### config.mk
export PLATFORM = asap7
export DESIGN_NAME = sync_fifo_ram
export DESIGN_NICKNAME = d
export VERILOG_FILES = /design/src/rtl/fifo_pkg.sv /design/src/rtl/sdpram_sync.sv /design/src/rtl/sync_fifo_ram.sv
export SDC_FILE = /design/constraint.sdc
export NUM_CORES = 1
export LEC_CHECK = 0
export ABC_AREA = 1
export BUFFER_PORTS_ARGS = -buffer_cell BUFx4_ASAP7_75t_R
export CORE_UTILIZATION = 45
export CORNER = BC
export DETAILED_ROUTE_END_ITERATION = 8
export GPL_TIMING_DRIVEN = 1
export PLACE_DENSITY_LB_ADDON = 0.05
export SKIP_CTS_REPAIR_TIMING = 1
export SYNTH_ARGS = -nofsm -noshare
export SYNTH_HDL_FRONTEND = slang
export SYNTH_SLANG_ARGS = --single-unit
export TNS_END_PERCENT = 5
### constraint.sdc
# times in ps, capacitances in fF
create_clock -name Clk -period 515 [get_ports Clk]
set_clock_uncertainty 15 [all_clocks]
set_input_delay 103 -clock Clk [delete_from_list [all_inputs] [get_ports Clk]]
set_output_delay 103 -clock Clk [all_outputs]
set_load 0.5 [all_outputs]
### src/rtl/fifo_pkg.sv
// Shared defaults and helpers for the MAC-side FIFO.
// Imported by the RAM primitive and the FIFO top.
package fifo_pkg;

  localparam int DEF_DATA_WIDTH   = 32;
  localparam int DEF_ADDR_WIDTH   = 5;
  localparam int DEF_AFULL_LEVEL  = 28;
  localparam int DEF_AEMPTY_LEVEL = 4;

  typedef logic [DEF_ADDR_WIDTH:0] ptr_t;

  function automatic int clog2(input int value);
    int r;
    r = 0;
    while ((1 << r) < value) r++;
    return r;
  endfunction

endpackage

### src/rtl/sdpram_sync.sv
// Simple dual-port RAM: one write port, one registered read port.
// The read port only updates when re is high; contents are never reset.
module sdpram_sync
  import fifo_pkg::*;
#(
  parameter int DATA_WIDTH = DEF_DATA_WIDTH,
  parameter int ADDR_WIDTH = DEF_ADDR_WIDTH
) (
  input  logic                  Clk,
  input  logic                  we,
  input  logic [ADDR_WIDTH-1:0] waddr,
  input  logic [DATA_WIDTH-1:0] wdata,
  input  logic                  re,
  input  logic [ADDR_WIDTH-1:0] raddr,
  output logic [DATA_WIDTH-1:0] rdata
);

  logic [DATA_WIDTH-1:0] mem [0:(1<<ADDR_WIDTH)-1];

  always_ff @(posedge Clk) begin
    if (we) mem[waddr] <= wdata;
    if (re) rdata <= mem[raddr];
  end

endmodule

### src/rtl/sync_fifo_ram.sv
// Single-clock FIFO on sdpram_sync with thresholds, error pulses
// and an optional first-word-fall-through output register.
module sync_fifo_ram
  import fifo_pkg::*;
#(
  parameter int DATA_WIDTH   = DEF_DATA_WIDTH,
  parameter int ADDR_WIDTH   = DEF_ADDR_WIDTH,
  parameter int AFULL_LEVEL  = DEF_AFULL_LEVEL,
  parameter int AEMPTY_LEVEL = DEF_AEMPTY_LEVEL,
  parameter bit FWFT         = 1'b0
) (
  input  logic                  Clk,
  input  logic                  Reset,
  input  logic                  clear,
  input  logic                  wr_en,
  input  logic [DATA_WIDTH-1:0] wr_data,
  input  logic                  rd_en,
  output logic [DATA_WIDTH-1:0] rd_data,
  output logic                  rd_valid,
  output logic                  full,
  output logic                  empty,
  output logic                  afull,
  output logic                  aempty,
  output logic [ADDR_WIDTH:0]   count,
  output logic                  overflow,
  output logic                  underflow
);

  localparam int AW = ADDR_WIDTH;
  localparam logic [AW:0] DEPTH_C  = (AW+1)'(1 << AW);
  localparam logic [AW:0] AFULL_C  = (AW+1)'(AFULL_LEVEL);
  localparam logic [AW:0] AEMPTY_C = (AW+1)'(AEMPTY_LEVEL);
  localparam logic [AW:0] ZERO     = '0;
  localparam logic [AW:0] ONE      = (AW+1)'(1);

  logic [AW:0]           wptr, rptr;
  logic [AW:0]           wptr_nxt, rptr_nxt, count_nxt;
  logic                  wr_acc, rd_acc;
  logic                  ram_we, ram_re;
  logic [AW-1:0]         ram_waddr, ram_raddr;
  logic [DATA_WIDTH-1:0] ram_q;

  assign wr_acc    = wr_en && !full && !clear;
  assign rd_acc    = rd_en && !empty && !clear;
  assign count_nxt = count + {{AW{1'b0}}, wr_acc}
                           - {{AW{1'b0}}, rd_acc};
  assign wptr_nxt  = wptr + {{AW{1'b0}}, ram_we};
  assign ram_waddr = wptr[AW-1:0];

  sdpram_sync #(
    .DATA_WIDTH(DATA_WIDTH),
    .ADDR_WIDTH(AW)
  ) u_ram (
    .Clk  (Clk),
    .we   (ram_we),
    .waddr(ram_waddr),
    .wdata(wr_data),
    .re   (ram_re),
    .raddr(ram_raddr),
    .rdata(ram_q)
  );

  always_ff @(posedge Clk or posedge Reset) begin
    if (Reset) begin
      wptr      <= '0;
      rptr      <= '0;
      count     <= '0;
      full      <= 1'b0;
      empty     <= 1'b1;
      afull     <= 1'b0;
      aempty    <= 1'b1;
      overflow  <= 1'b0;
      underflow <= 1'b0;
    end else if (clear) begin
      wptr      <= '0;
      rptr      <= '0;
      count     <= '0;
      full      <= 1'b0;
      empty     <= 1'b1;
      afull     <= 1'b0;
      aempty    <= 1'b1;
      overflow  <= 1'b0;
      underflow <= 1'b0;
    end else begin
      wptr      <= wptr_nxt;
      rptr      <= rptr_nxt;
      count     <= count_nxt;
      full      <= count_nxt == DEPTH_C;
      empty     <= count_nxt == ZERO;
      afull     <= count_nxt >= AFULL_C;
      aempty    <= count_nxt <= AEMPTY_C;
      overflow  <= wr_en && full;
      underflow <= rd_en && empty;
    end
  end

  if (!FWFT) begin : g_std
    logic rd_pend;

    assign ram_we    = wr_acc;
    assign ram_re    = rd_acc;
    assign ram_raddr = rptr[AW-1:0];
    assign rptr_nxt  = rptr + {{AW{1'b0}}, rd_acc};

    always_ff @(posedge Clk or posedge Reset) begin
      if (Reset) begin
        rd_pend  <= 1'b0;
        rd_valid <= 1'b0;
        rd_data  <= '0;
      end else if (clear) begin
        rd_pend  <= 1'b0;
        rd_valid <= 1'b0;
      end else begin
        rd_pend  <= rd_acc;
        rd_valid <= rd_pend;
        if (rd_pend) rd_data <= ram_q;
      end
    end
  end else begin : g_fwft
    // RAM holds only the words behind the head; ram_q always
    // prefetches the oldest of them so a pop never bubbles.
    logic [AW:0]           ram_cnt;
    logic                  to_head, pop_ram, coll, byp_vld;
    logic [DATA_WIDTH-1:0] byp_data;

    assign ram_cnt   = wptr - rptr;
    assign to_head   = wr_acc && (count == ZERO ||
                                  (rd_acc && count == ONE));
    assign pop_ram   = rd_acc && ram_cnt != ZERO;
    assign ram_we    = wr_acc && !to_head;
    assign rptr_nxt  = rptr + {{AW{1'b0}}, pop_ram};
    assign ram_raddr = rptr_nxt[AW-1:0];
    assign coll      = ram_we && ram_waddr == ram_raddr;
    assign ram_re    = !coll;

    // A word landing in the slot being prefetched is caught here
    // instead of being read back stale from the RAM.
    always_ff @(posedge Clk or posedge Reset) begin
      if (Reset) begin
        byp_vld  <= 1'b0;
        byp_data <= '0;
        rd_valid <= 1'b0;
        rd_data  <= '0;
      end else if (clear) begin
        byp_vld  <= 1'b0;
        rd_valid <= 1'b0;
      end else begin
        byp_vld  <= coll;
        if (coll) byp_data <= wr_data;
        rd_valid <= count_nxt != ZERO;
        if (to_head) rd_data <= wr_data;
        else if (pop_ram) rd_data <= byp_vld ? byp_data : ram_q;
      end
    end
  end

  ap_no_rdw: assert property (@(posedge Clk) disable iff (Reset)
    !(ram_we && ram_re && ram_waddr == ram_raddr));

endmodule

### asap7_excerpts/config.mk
# Some lines of asap7/config.mk
# A value set with ?= is a default, which the design's own settings replace.
export DONT_USE_CELLS          = *x1p*_ASAP7* *xp*_ASAP7*
export DONT_USE_CELLS          += SDF* ICG*
export PLACE_DENSITY ?= 0.60
export MIN_ROUTING_LAYER       ?= M2
export MIN_CLK_ROUTING_LAYER   ?= M4
export MAX_ROUTING_LAYER       ?= M7
### asap7_excerpts/tech.lef
# Some lines of asap7/lef/asap7_tech_1x_201209.lef
LAYER M1
  TYPE ROUTING ;
  DIRECTION VERTICAL ;
  PITCH 0.036 ;
  WIDTH 0.018 ;
END M1
LAYER M2
  TYPE ROUTING ;
  DIRECTION HORIZONTAL ;
  WIDTH 0.018 ;
  PITCH 0.045 0.036 ;
END M2
LAYER M3
  TYPE ROUTING ;
  DIRECTION VERTICAL ;
  PITCH 0.036 ;
  WIDTH 0.018 ;
END M3
LAYER M4
  TYPE ROUTING ;
  DIRECTION HORIZONTAL ;
  PITCH 0.048 ;
  WIDTH 0.024 ;
END M4
LAYER M5
  TYPE ROUTING ;
  DIRECTION VERTICAL ;
  PITCH 0.048 ;
  WIDTH 0.024 ;
END M5
LAYER M6
  TYPE ROUTING ;
  DIRECTION HORIZONTAL ;
  PITCH 0.064 ;
  WIDTH 0.032 ;
END M6
LAYER M7
  TYPE ROUTING ;
  DIRECTION VERTICAL ;
  PITCH 0.064 ;
  WIDTH 0.032 ;
  TYPE ROUTING ;
  DIRECTION VERTICAL ;
END M7
# Some lines of asap7/lef/asap7sc7p5t_28_R_1x_220121a.lef
SITE asap7sc7p5t
  CLASS CORE ;
  SIZE 0.054 BY 0.270 ;
END asap7sc7p5t
### asap7_excerpts/setRC.tcl
# Some lines of asap7/setRC.tcl
# kohm/um and fF/um, for estimates until the routed wires are extracted.
set_layer_rc -layer M2 -resistance 4.62311E-02 -capacitance 1.84542E-01
set_layer_rc -layer M3 -resistance 3.63251E-02 -capacitance 1.53955E-01
set_layer_rc -layer M4 -resistance 2.03083E-02 -capacitance 1.89434E-01
set_layer_rc -layer M5 -resistance 1.93005E-02 -capacitance 1.71593E-01
set_layer_rc -layer M6 -resistance 1.18619E-02 -capacitance 1.76146E-01
set_layer_rc -layer M7 -resistance 1.25311E-02 -capacitance 1.47030E-01
set_wire_rc -signal -resistance 3.23151E-02 -capacitance 1.73323E-01
set_wire_rc -clock -resistance 5.13971E-02 -capacitance 1.44549E-01
### asap7_excerpts/cells.lib
/* An excerpt, not the whole library; the values are those that the flow read. It holds, for a
   selection of cell families, the type with the most instances after synthesis (run 1). It also
   covers part of the worst setup path after layout (run 1). Delay tables are given for some arcs of
   that path, cut to the rows and columns near its slews and loads. Where several tables fit an
   arc's edges, the slowest sets its delay; tables that set no delay on this path are left out.
   Units and nominal conditions, the same in each file, are given once. Everything else is left out.
   */
/* asap7/lib/NLDM/asap7sc7p5t_AO_RVT_FF_nldm_211120.lib.gz */
library (asap7sc7p5t_AO_RVT_FF_nldm_211120) {
  delay_model : table_lookup;
  capacitive_load_unit (1,ff);
  leakage_power_unit : "1pW";
  time_unit : "1ps";
  voltage_unit : "1V";
  nom_temperature : 0;
  nom_voltage : 0.77;
  operating_conditions (PVT_0P77V_0C) {
    process : 1;
    temperature : 0;
    voltage : 0.77;
  }
  lu_table_template (delay_template_7x7_x1) {
    variable_1 : input_net_transition;
    variable_2 : total_output_net_capacitance;
  }
  cell (AO21x1_ASAP7_75t_R) {
    area : 0.08748;
    leakage_power () {
      value : 82.0151;
    }
    pin (Y) {
      direction : output;
      function : "(A1 * A2) + (B)";
      max_capacitance : 46.08;
      timing () {
        related_pin : "A1";
        timing_sense : positive_unate;
        timing_type : combinational;
        cell_fall (delay_template_7x7_x1) {
          index_1 ("5, 10, 20");
          index_2 ("0.72, 1.44, 2.88");
          values ( \
            "14.2571, 16.4411, 20.2241", \
            "15.7496, 17.9323, 21.7202", \
            "18.6259, 20.8265, 24.6215" \
          );
        }
      }
      timing () {
        related_pin : "B";
        timing_sense : positive_unate;
        timing_type : combinational;
        when : "(!A1 * A2)";
        cell_fall (delay_template_7x7_x1) {
          index_1 ("10, 20");
          index_2 ("0.72, 1.44, 2.88");
          values ( \
            "16.1007, 18.2854, 22.0666", \
            "18.1893, 20.3957, 24.1997" \
          );
        }
      }
    }
    pin (A1) {
      direction : input;
      capacitance : 0.620008;
      rise_capacitance : 0.620008;
      fall_capacitance : 0.611597;
    }
    pin (A2) {
      direction : input;
      capacitance : 0.634173;
      rise_capacitance : 0.634173;
      fall_capacitance : 0.634001;
    }
    pin (B) {
      direction : input;
      capacitance : 0.634463;
      rise_capacitance : 0.626818;
      fall_capacitance : 0.634463;
    }
  }
}
/* asap7/lib/NLDM/asap7sc7p5t_INVBUF_RVT_FF_nldm_220122.lib.gz */
library (asap7sc7p5t_INVBUF_RVT_FF_nldm_211120) {
  lu_table_template (delay_template_7x7_x1) {
    variable_1 : input_net_transition;
    variable_2 : total_output_net_capacitance;
  }
  cell (BUFx16f_ASAP7_75t_R) {
    area : 0.32076;
    pin (Y) {
      direction : output;
      function : "A";
      max_capacitance : 737.28;
      timing () {
        related_pin : "A";
        timing_sense : positive_unate;
        timing_type : combinational;
        cell_fall (delay_template_7x7_x1) {
          index_1 ("80, 160");
          index_2 ("46.08, 92.16, 184.32");
          values ( \
            "40.2297, 48.6164, 64.4996", \
            "50.755, 59.3218, 75.3226" \
          );
        }
      }
    }
    pin (A) {
      direction : input;
      capacitance : 2.5975;
      rise_capacitance : 2.59713;
      fall_capacitance : 2.5975;
    }
  }
  cell (BUFx3_ASAP7_75t_R) {
    area : 0.08748;
    pin (Y) {
      direction : output;
      function : "A";
      max_capacitance : 92.16;
      timing () {
        related_pin : "A";
        timing_sense : positive_unate;
        timing_type : combinational;
        cell_fall (delay_template_7x7_x1) {
          index_1 ("40, 80");
          index_2 ("5.76, 11.52");
          values ( \
            "26.0286, 30.9357", \
            "32.795, 37.8172" \
          );
        }
      }
    }
    pin (A) {
      direction : input;
      capacitance : 0.693513;
      rise_capacitance : 0.693366;
      fall_capacitance : 0.693513;
    }
  }
  cell (INVx6_ASAP7_75t_R) {
    area : 0.11664;
    pin (Y) {
      direction : output;
      function : "!A";
      max_capacitance : 368.64;
      timing () {
        related_pin : "A";
        timing_sense : negative_unate;
        timing_type : combinational;
        cell_fall (delay_template_7x7_x1) {
          index_1 ("80, 160");
          index_2 ("46.08, 92.16, 184.32");
          values ( \
            "42.1394, 63.324, 99.651", \
            "54.9012, 82.6565, 125.301" \
          );
        }
      }
    }
    pin (A) {
      direction : input;
      capacitance : 3.86653;
      rise_capacitance : 3.86653;
      fall_capacitance : 3.86425;
    }
  }
}
/* asap7/lib/NLDM/asap7sc7p5t_OA_RVT_FF_nldm_211120.lib.gz */
library (asap7sc7p5t_OA_RVT_FF_nldm_211120) {
  lu_table_template (delay_template_7x7_x1) {
    variable_1 : input_net_transition;
    variable_2 : total_output_net_capacitance;
  }
  cell (OA21x2_ASAP7_75t_R) {
    area : 0.10206;
    leakage_power () {
      value : 118.393;
    }
    pin (Y) {
      direction : output;
      function : "(A1 * B) + (A2 * B)";
      max_capacitance : 92.16;
    }
    pin (A1) {
      direction : input;
      capacitance : 0.618357;
      rise_capacitance : 0.61012;
      fall_capacitance : 0.618357;
    }
    pin (A2) {
      direction : input;
      capacitance : 0.64849;
      rise_capacitance : 0.64849;
      fall_capacitance : 0.648421;
    }
    pin (B) {
      direction : input;
      capacitance : 0.636321;
      rise_capacitance : 0.636321;
      fall_capacitance : 0.629252;
    }
  }
  cell (OAI21x1_ASAP7_75t_R) {
    area : 0.11664;
    pin (Y) {
      direction : output;
      function : "(!A1 * !A2) + (!B)";
      max_capacitance : 46.08;
      timing () {
        related_pin : "A1";
        timing_sense : negative_unate;
        timing_type : combinational;
        cell_fall (delay_template_7x7_x1) {
          index_1 ("20, 40, 80");
          index_2 ("0.72, 1.44");
          values ( \
            "7.56468, 9.48916", \
            "8.97011, 11.4134", \
            "10.5055, 13.7112" \
          );
        }
      }
    }
    pin (A1) {
      direction : input;
      capacitance : 1.23921;
      rise_capacitance : 1.23921;
      fall_capacitance : 1.22492;
    }
    pin (A2) {
      direction : input;
      capacitance : 1.07892;
      rise_capacitance : 1.07761;
      fall_capacitance : 1.07892;
    }
    pin (B) {
      direction : input;
      capacitance : 1.37889;
      rise_capacitance : 1.37827;
      fall_capacitance : 1.37889;
    }
  }
}
/* asap7/lib/NLDM/asap7sc7p5t_SIMPLE_RVT_FF_nldm_211120.lib.gz */
library (asap7sc7p5t_SIMPLE_RVT_FF_nldm_250407) {
  cell (NAND2x1_ASAP7_75t_R) {
    area : 0.08748;
    cell_leakage_power : 73.0228;
    leakage_power () {
      value : 73.0228;
    }
    pin (Y) {
      direction : output;
      function : "(!A) + (!B)";
      max_capacitance : 46.08;
    }
    pin (A) {
      direction : input;
      capacitance : 1.07898;
      rise_capacitance : 1.07898;
      fall_capacitance : 1.04531;
    }
    pin (B) {
      direction : input;
      capacitance : 1.08055;
      rise_capacitance : 1.07894;
      fall_capacitance : 1.08055;
    }
  }
}
/* asap7/lib/NLDM/asap7sc7p5t_SEQ_RVT_FF_nldm_220123.lib */
library (asap7sc7p5t_SEQ_RVT_FF_nldm_220123) {
  lu_table_template (delay_template_7x7) {
    variable_1 : input_net_transition;
    variable_2 : total_output_net_capacitance;
  }
  cell (DFFASRHQNx1_ASAP7_75t_R) {
    area : 0.37908;
    pin (QN) {
      direction : output;
      function : "IQN";
      max_capacitance : 46.08;
      timing () {
        related_pin : "CLK";
        timing_sense : non_unate;
        timing_type : rising_edge;
        cell_rise (delay_template_7x7) {
          index_1 ("5, 10, 20, 40");
          index_2 ("11.52, 23.04, 46.08");
          values ( \
            "72.4464, 103.23, 163.707", \
            "74.0094, 104.727, 165.441", \
            "76.7139, 107.432, 168.159", \
            "80.6348, 111.372, 172.001" \
          );
        }
      }
    }
    pin (CLK) {
      direction : input;
      capacitance : 0.503152;
      rise_capacitance : 0.503152;
      fall_capacitance : 0.502958;
    }
    pin (D) {
      direction : input;
      capacitance : 0.623429;
      rise_capacitance : 0.623429;
      fall_capacitance : 0.620511;
    }
    pin (RESETN) {
      direction : input;
      capacitance : 0.802909;
      rise_capacitance : 0.802909;
      fall_capacitance : 0.800303;
    }
    pin (SETN) {
      direction : input;
      capacitance : 1.16446;
      rise_capacitance : 1.16211;
      fall_capacitance : 1.16446;
    }
    ff (IQN,IQNN) {
      clear : "!SETN";
      clocked_on : "CLK";
      next_state : "!D";
      preset : "!RESETN";
    }
  }
  cell (DFFHQNx1_ASAP7_75t_R) {
    area : 0.2916;
    leakage_power () {
      value : 150.698;
    }
    pin (QN) {
      direction : output;
      function : "IQN";
      max_capacitance : 46.08;
    }
    pin (CLK) {
      direction : input;
      capacitance : 0.52201;
      rise_capacitance : 0.517449;
      fall_capacitance : 0.52201;
    }
    pin (D) {
      direction : input;
      capacitance : 0.62135;
      rise_capacitance : 0.62135;
      fall_capacitance : 0.619256;
    }
    ff (IQN,IQNN) {
      clocked_on : "CLK";
      next_state : "!D";
    }
  }
}
==> Use of the excerpt's cells after synthesis (run 1) <==
{ "synth_cell_usage": {"columns": ["lib_cell", "n", "area_um2"], "rows": [
  ["AO21x1", 1169, 102.264],
  ["DFFHQNx1", 1056, 307.930],
  ["OA21x2", 879, 89.711],
  ["NAND2x1", 871, 76.195],
  ["OAI21x1", 178, 20.762],
  ["BUFx3", 103, 9.010],
  ["DFFASRHQNx1", 56, 21.228],
  ["types not in the excerpt (25)", 1609, 130.739],
  ["total", 5921, 757.839]
]} }

==> Cell delays on the worst setup path of the routed design (run 1) <==
With extracted wires. A load is pins plus wire; the timer also models wire resistance, so a delay can differ from the table's value at that load.
{ "layout_launch": {"path_kind": "register -> register", "launch_clock_arrival_ps": 84.9} }
{ "layout_path_arcs": {"columns": ["lib_cell", "pins", "edges", "input_wire_delay_ps", "input_transition_ps", "load_fF", "cell_delay_ps"], "rows": [
  ["DFFASRHQNx1", "CLK->QN", "rise->rise", 0.0, 16.2, 14.33, 81.5],
  ["INVx6", "A->Y", "rise->fall", 3.7, 98.0, 63.73, 45.7],
  ["BUFx16f", "A->Y", "fall->fall", 9.9, 91.6, 69.09, 34.0],
  ["BUFx6f", "A->Y", "fall->fall", 47.5, 153.7, 25.59, 42.0],
  ["BUFx3", "A->Y", "fall->fall", 13.6, 52.0, 7.33, 29.1],
  ["AO21x1", "A1->Y", "fall->fall", 0.5, 17.4, 0.73, 17.9],
  ["AO21x1", "B->Y", "fall->fall", 0.1, 12.0, 0.67, 16.3],
  ["AO21x1", "A1->Y", "fall->fall", 0.0, 9.2, 1.54, 17.9],
  ["AOI21x1", "A1->Y", "fall->rise", 0.1, 14.0, 3.30, 15.4],
  ["OAI21x1", "A1->Y", "rise->fall", 1.2, 51.7, 1.13, 10.9],
  ["OAI21x1", "A2->Y", "fall->rise", 0.0, 16.5, 0.66, 9.8]
]} }
{ "layout_capture": {"t_arrival_ps": 482.2, "t_required_ps": 570.1, "slack_ps": 87.8} }

==> summary.md, run 1 <==
### Outcome
- result of the run: complete, no violations

### Timing
- Pins Over Slew Limit: 0
- final critical-path share of the clock period: 0.829
- Least-Margin Pin Slew: 320 ps
- Slew Limit Headroom: 0.00138
- unrepaired setup endpoints after global routing: false
- Setup-failing EPs final: 0
- clock period minus final worst setup slack: 427 ps
- final worst setup slack: 87.8 ps
- Post-Route Setup TNS: 0 ps
- count of endpoints failing hold in the final timing report: 0
- Fmax: 2340 MHz

### Global routing
- global route total overflow: 0
- GR Util All Layers: 0.121
- peak-usage layer in the global routing report: M2
- GR M3 Demand/Resource: 0.237
- global-route track usage on M4: 0.0227
- wire length of the first global-routing pass: 27.6 mm
- M2 usage in global routing: 0.318
- vias in the first global route: 43,300
- largest net degree at the start of global routing: 128

### Min path
- cell depth of the worst min-delay path: 2
- min-delay src: wr_en
- worst hold-check path type: in2reg
- destination of the worst hold path: overflow

### Setup path
- worst r2r dst: u_ram.rdata[25]
- CP Capture Type: register
- worst path required time: 570 ps
- path depth of the worst reg2reg path: 10
- crit path max fanout: 72
- kind of critical path: reg2reg
- Register-to-Register Setup Slack: 88 ps
- Worst EP arrival: 482 ps
- CP startpoint kind: register
- Worst R2R Start: rptr[0]

### Detailed routing
- DR vias: 50,500
- first-pass iteration count of the detailed router: 4
- final routed DRC violation total: 0
- First DRT Iteration DRCs: 910
- Antenna Violating Nets Remaining: 0
- wire length reported by the detailed router: 19.1 mm
- Avg WL per Cell: 3.10 um
- Via-to-Cell Ratio: 8.19

### Clock network
- clk buf depth: 3
- later-pin clock latency in the skew report: 87 ps
- CTS clock-pin slew for the worst setup and hold paths: 16 ps
- CTS H-Tree Depth: 2
- clock root cell: BUFx8_ASAP7_75t_R
- clock tree from TritonCTS: done
- total CTS buffers: 59
- number of clock sinks: 1,112

### Synthesis
- Syn Std Cell Area: 758 um^2
- share of Yosys cell area claimed by the top area cell type: 0.406
- top area cells in the synthesized netlist: DFFHQNx1_ASAP7_75t_R (41%), AO21x1_ASAP7_75t_R (13%), OA21x2_ASAP7_75t_R (12%)
- area share of xor/xnor cells in the synthesized design: 0.00148
- sequential area share after synthesis: 0.434
- area fraction in compound gates after synthesis: 0.305
- post-synthesis share of cell area spent on full adders, half adders and majority gates: 0.000269
- cell type with the highest aggregate area in the netlist: DFFHQNx1_ASAP7_75t_R
- mean area per synthesized cell: 0.128 um^2
- gate count after technology mapping: 5,921
- post-synthesis sequential element count: 1,112
- most used flip-flop cell after synthesis: DFFHQNx1_ASAP7_75t_R
- number of warnings issued by yosys: 1
- main combinational cell family by area after synthesis: compound AO/OA/AOI/OAI gates
- Simple-Gate Fraction of Synth Area: 0.183
- Netlist cell types: 32
- Post-synth ARST share: 0.0504

### Floorplan
- placement row count: 151
- effective utilization at floorplan: 0.454
- Chip Width: 43.0 um
- DIE HEIGHT: 43.0 um
- num ports: 82
- area of the placeable core: 0.00167 mm^2
- DIE AREA: 0.00185 mm^2

### Finish
- area growth from synthesis to final layout: 3.06%
- Filler cells: 8,623
- diode count: 0
- count of nets after finishing: 5,779
- most common cell after layout, fill and taps aside: AO21x1_ASAP7_75t_R
- leading cell types in the layout, fill and taps excluded: AO21x1_ASAP7_75t_R (1,169), DFFHQNx1_ASAP7_75t_R (1,056), OA21x2_ASAP7_75t_R (879), NAND2x1_ASAP7_75t_R (871), NOR2x1_ASAP7_75t_R (496)
- share of layout cells above drive strength 1: 0.234

### Power
- Static Leak: 0.555 uW
- Pwr Total: 7710 uW
- power density cells: 9870 mW/mm^2
- Max rail drop VDD: 4910 uV

### Place
- number of port buffers: 81
- Post-Place Setup Slack: 106 ps
- final RePlAce weighted congestion: 0.556
- HPWL after DPL: 11.4 mm

### Run
- Max-cap violations: 0

## per-stage QoR
step,hold WS [ps],instances,area (um^2),util
6_report,19.9,6168,781,0.467
2_1_floorplan,28.0,5976,760,-
3_3_place_gp,28.9,6057,755,0.452
3_5_place_dp,28.6,6057,755,0.452
5_1_grt,10.6,6168,781,0.467
4_1_cts,5.21,6167,781,0.467
## metal layers
layer	up-vias	share of wire	routed length, um
M3	2093	0.46	8900
M2	29300	0.45	8650
M4	144	0.072	1380
M6	0	0	0
M5	0	0.011	214
M1	19000	-	-
M7	-	0	0
## cell families (layout without fill, tap and decap cells)
kind of cell | count (synthesis) | in the layout
AO/OA/AOI/OAI | 2363 | 2363
XOR/XNOR | 7 | 7
adder cells (fa/ha/maj) | 1 | 1
buffers and inverters | 886 | 700
flip-flops | 1112 | 1112
other | 1 | 56
AND/OR/NAND/NOR | 1551 | 1551
## worst max-delay path, cell delays in order, from the launching register on
cell,delay [ps]
DFFASRHQNx1_ASAP7_75t_R,81
INVx6_ASAP7_75t_R,46
BUFx16f_ASAP7_75t_R,34
BUFx6f_ASAP7_75t_R,42
BUFx3_ASAP7_75t_R,29
AO21x1_ASAP7_75t_R,18
AO21x1_ASAP7_75t_R,16
AO21x1_ASAP7_75t_R,18
AOI21x1_ASAP7_75t_R,15
OAI21x1_ASAP7_75t_R,11
OAI21x1_ASAP7_75t_R,10
## flip-flops by register name, indices dropped and copies added, names as in the netlist
name and cells:
afull 1, u_ram.rdata 32, underflow 1, rd_data 32, count 6, aempty 1, wptr 5, u_ram.mem 1024
rd_valid 1, overflow 1, full 1, empty 1, rptr 5, g_std.rd_pend 1
## final cells by class
cell class                 count  area [um^2]  area share
clock buffer                  99         24.8      0.0317
clock inverter                11         1.15     0.00147
inverter                     357         15.9      0.0204
multi-input combinational   3922          371       0.475
sequential                  1112          329       0.421
tap                          378         11.0      0.0141
tie                           56         2.45     0.00314
timing repair buffer         233         25.7      0.0329
## report_power, final
part,leakage (uW),switching [uW],internal [uW]
registers,0.149,150,3620
logic,0.382,721,671
clock network,0.0249,1190,1360
total,0.555,2060,5650
## worst max-delay path by stage
stage	from	slack [ps]	depth (start not counted)	to
floorplan	wr_en	191	13	afull
global placement	clear	109	7	u_ram.mem[17][31]
detailed placement	clear	106	7	u_ram.mem[17][31]
CTS	rptr[0]	121	9	u_ram.rdata[25]
global route	rptr[0]	90	10	u_ram.rdata[25]
finish	rptr[0]	88	10	u_ram.rdata[25]
## synthesized netlist by cell type (all sizes together), types with 35 or more instances
library cell / number
AO21: 1169
DFFHQN: 1056
NAND2: 903
OA21: 879
BUF: 529
NOR2: 500
INV: 357
OAI21: 178
AOI21: 73
AND3: 71
AND2: 69
DFFASRHQN: 56
OAI22: 35
No activity file was read; power rests on OpenSTA's default activity.
==> inputs of run 2 (changes only) <==
ABC_AREA = 0   (was 1)
clock period = 380 ps   (was 515 ps; I/O delays follow)
==> run 2 against run 1 <==
Highest routed layer unchanged; largest power group unchanged; via count down 5.4%; critical path type unchanged; wire length down 2.8%; clock-buffer cell count shrank 8; combinational power rose by 17%.
==> summary.md, run 2 <==
### Timing
- final critical-path share of the clock period: 0.915, +0.0853
- Slew Limit Headroom: 0.486, +0.485
- clock period minus final worst setup slack: 348 ps, -79.6 ps
- Pins Over Slew Limit: 0, unchanged
- Fmax: 2880 MHz, +23%
- count of endpoints failing hold in the final timing report: 0, unchanged
- unrepaired setup endpoints after global routing: false
- Post-Route Setup TNS: 0 ps, unchanged
- Setup-failing EPs final: 0, unchanged
- Least-Margin Pin Slew: 164 ps, -155 ps

### Detailed routing
- final routed DRC violation total: 0, unchanged
- Antenna Violating Nets Remaining: 0, unchanged
- Via-to-Cell Ratio: 8.14, -0.69%
- wire length reported by the detailed router: 18.6 mm, -2.8%
- DR vias: 47,800, -5.4%
- First DRT Iteration DRCs: 1,259, +38%
- Avg WL per Cell: 3.17 um, +2.0%
- first-pass iteration count of the detailed router: 4, unchanged

### Synthesis
- sequential area share after synthesis: 0.456, +0.0212
- mean area per synthesized cell: 0.130 um^2, +1.3%
- most used standard cell by instance count after synthesis: AO21x1_ASAP7_75t_R
- Post-synth ARST share: 0.0504, unchanged
- list of most frequent post-synthesis cells: AO21x1_ASAP7_75t_R (1,062), DFFHQNx1_ASAP7_75t_R (1,056), NOR2x1_ASAP7_75t_R (1,040)
- cell type with the highest aggregate area in the netlist: DFFHQNx1_ASAP7_75t_R
- Netlist cell types: 36, +13%
- number of warnings issued by yosys: 1, unchanged
- post-synthesis sequential element count: 1,112, unchanged
- share of Yosys cell area claimed by the top area cell type: 0.426, +0.0198
- gate count after technology mapping: 5,573, -5.9%
- most used flip-flop cell after synthesis: DFFHQNx1_ASAP7_75t_R
- top area cells in the synthesized netlist: DFFHQNx1_ASAP7_75t_R (43%), AO21x1_ASAP7_75t_R (13%), NOR2x1_ASAP7_75t_R (13%)
- Syn Std Cell Area: 723 um^2, -4.6%

### Global routing
- wire length of the first global-routing pass: 26.5 mm, -4.2%
- vias in the first global route: 41,300, -4.6%
- largest net degree at the start of global routing: 65, -49%
- global route total overflow: 0, unchanged
- GR Util All Layers: 0.123, +0.00234

### Setup path
- CP Capture Type: register
- CP delay by family, top: simple AND/OR/NAND/NOR gates
- kind of critical path: reg2reg
- critical path cell sequence: INVx2, AND2x4, BUFx6f, AO33x2, OR5x1, AND5x1, AO21x1
- master of the slowest instance on the critical path: DFFASRHQNx1_ASAP7_75t_R
- worst stage delay on the critical path: 73 ps, -8 ps
- Worst EP arrival: 412 ps, -70 ps
- crit path buf inv count: 2, -2
- worst path required time: 444 ps, -126 ps
- CP startpoint kind: register
- crit path max fanout: 49, -32%

### Clock network
- number of clock sinks: 1,112, unchanged
- CTS clock-pin slew for the worst setup and hold paths: 16 ps, about the same
- total CTS buffers: 58, -1.7%
- CTS H-Tree Depth: 2, unchanged
- clock tree from TritonCTS: done
- clk buf depth: 3, unchanged
- later-pin clock latency in the skew report: 90 ps, +3 ps
- clock root cell: BUFx8_ASAP7_75t_R

### Outcome
- result of the run: complete, no violations

### Floorplan
- DIE AREA: 0.00177 mm^2, -4.4%
- placement row count: 148, -2.0%
- effective utilization at floorplan: 0.452, -0.00160
- area of the placeable core: 0.00160 mm^2, -4.3%
- num ports: 82, unchanged
- Chip Width: 42.1 um, -2.2%
- DIE HEIGHT: 42.1 um, -2.2%

### Finish
- register with the highest flop count: u_ram.mem
- registers with the highest flip-flop counts: u_ram.mem x1024, rd_data x32, u_ram.rdata x32
- most common cell after layout, fill and taps aside: AO21x1_ASAP7_75t_R
- count of nets after finishing: 5,495, -4.9%
- area growth from synthesis to final layout: 4.04%
- leading cell types in the layout, fill and taps excluded: AO21x1_ASAP7_75t_R (1,062), DFFHQNx1_ASAP7_75t_R (1,056), NOR2x1_ASAP7_75t_R (1,037), NAND2x1_ASAP7_75t_R (809), INVx1_ASAP7_75t_R (347)
- Filler cells: 8,105, -6.0%
- share of layout cells above drive strength 1: 0.161, -0.0738
- diode count: 0, unchanged
- fin util: 0.470, +0.00278
- number of flip-flops under the largest register name: 1,024, unchanged

### Power
- Max rail drop VDD: 5020 uV, +2.2%
- Static Leak: 0.501 uW, -9.7%
- Pwr Total: 10,500 uW, +36%
- power density cells: 14,000 mW/mm^2, +42%

### Run
- Max-cap violations: 0, unchanged

### Place
- final RePlAce weighted congestion: 0.570, +2.6%
- HPWL after DPL: 11.5 mm, +0.61%
- number of port buffers: 81, unchanged

### Min path
- worst hold-check path type: in2reg

-- run 2: area by class of cell --
cell class | instances | area (um^2) | area share
Clock buffer | 91 | 25.1 | 0.0334
Clock inverter | 19 | 1.85 | 0.00246
Inverter | 351 | 15.8 | 0.0210
Multi-Input combinational cell | 3591 | 335 | 0.446
Sequential cell | 1112 | 329 | 0.438
Tap cell | 371 | 10.8 | 0.0144
Tie cell | 56 | 2.45 | 0.00326
Timing Repair Buffer | 287 | 31.3 | 0.0416
-- run 2: logic make-up after synthesis --
logic type / count (synthesis) / share of synthesized area
AO/OA/AOI/OAI: 1486 / 0.202
other: 1 / 0.0000605
buffers and inverters: 869 / 0.0809
adder cells (fa/ha/maj): 1 / 0.000282
XOR/XNOR: 9 / 0.00200
flip-flops: 1112 / 0.456
AND/OR/NAND/NOR: 2095 / 0.260
-- run 2: final timing paths --
check	to	slack, ps	start	depth (start not counted)
worst max-delay path	u_ram.rdata[25]	32	rptr[1]	7
worst min-delay path	afull	8	clear	3
worst max register to register	u_ram.rdata[25]	32	rptr[1]	7
worst min register to register	rd_data[4]	24	u_ram.rdata[4]	2
max in group asynchronous	rptr[4]	246	Reset	5
min in group asynchronous	rd_data[5]	17	Reset	4
-- run 2: worst reg2reg max path: stages, from the launching register on --
cell                     delay [ps]
DFFASRHQNx1_ASAP7_75t_R          73
INVx2_ASAP7_75t_R                17
AND2x4_ASAP7_75t_R               33
BUFx6f_ASAP7_75t_R               87
AO33x2_ASAP7_75t_R               37
OR5x1_ASAP7_75t_R                36
AND5x1_ASAP7_75t_R               26
AO21x1_ASAP7_75t_R               19
-- run 2: metal layers --
metal | routed length [um] | global-route usage | up-vias
M7 | 0 | 0 | -
M6 | 0 | 0 | 0
M5 | 336 | 0.0156 | 0
M4 | 1150 | 0.0181 | 209
M3 | 9200 | 0.259 | 1972
M2 | 7930 | 0.304 | 27500
M1 | - | - | 18200
-- run 2: per-stage QoR --
step | instances | cell area (um^2) | setup WS [ps] | hold slack, ps
floorplan | 5628 | 725 | 77.1 | 28.4
global placement | 5762 | 724 | 36.3 | 29.1
detailed placement | 5762 | 724 | 35.2 | 29.1
CTS | 5872 | 751 | 55.8 | -16.3
global route | 5878 | 752 | 21.6 | 0.0734
finish | 5878 | 752 | 32.4 | 8.34
-- run 2: power by group --
part / internal [uW] / leakage [uW] / switching, uW / total (uW)
Clock: 1910 / 0.0262 / 1650 / 3560
Sequential: 5010 / 0.143 / 324 / 5330
Combinational: 833 / 0.332 / 799 / 1630
Total: 7750 / 0.501 / 2770 / 10500
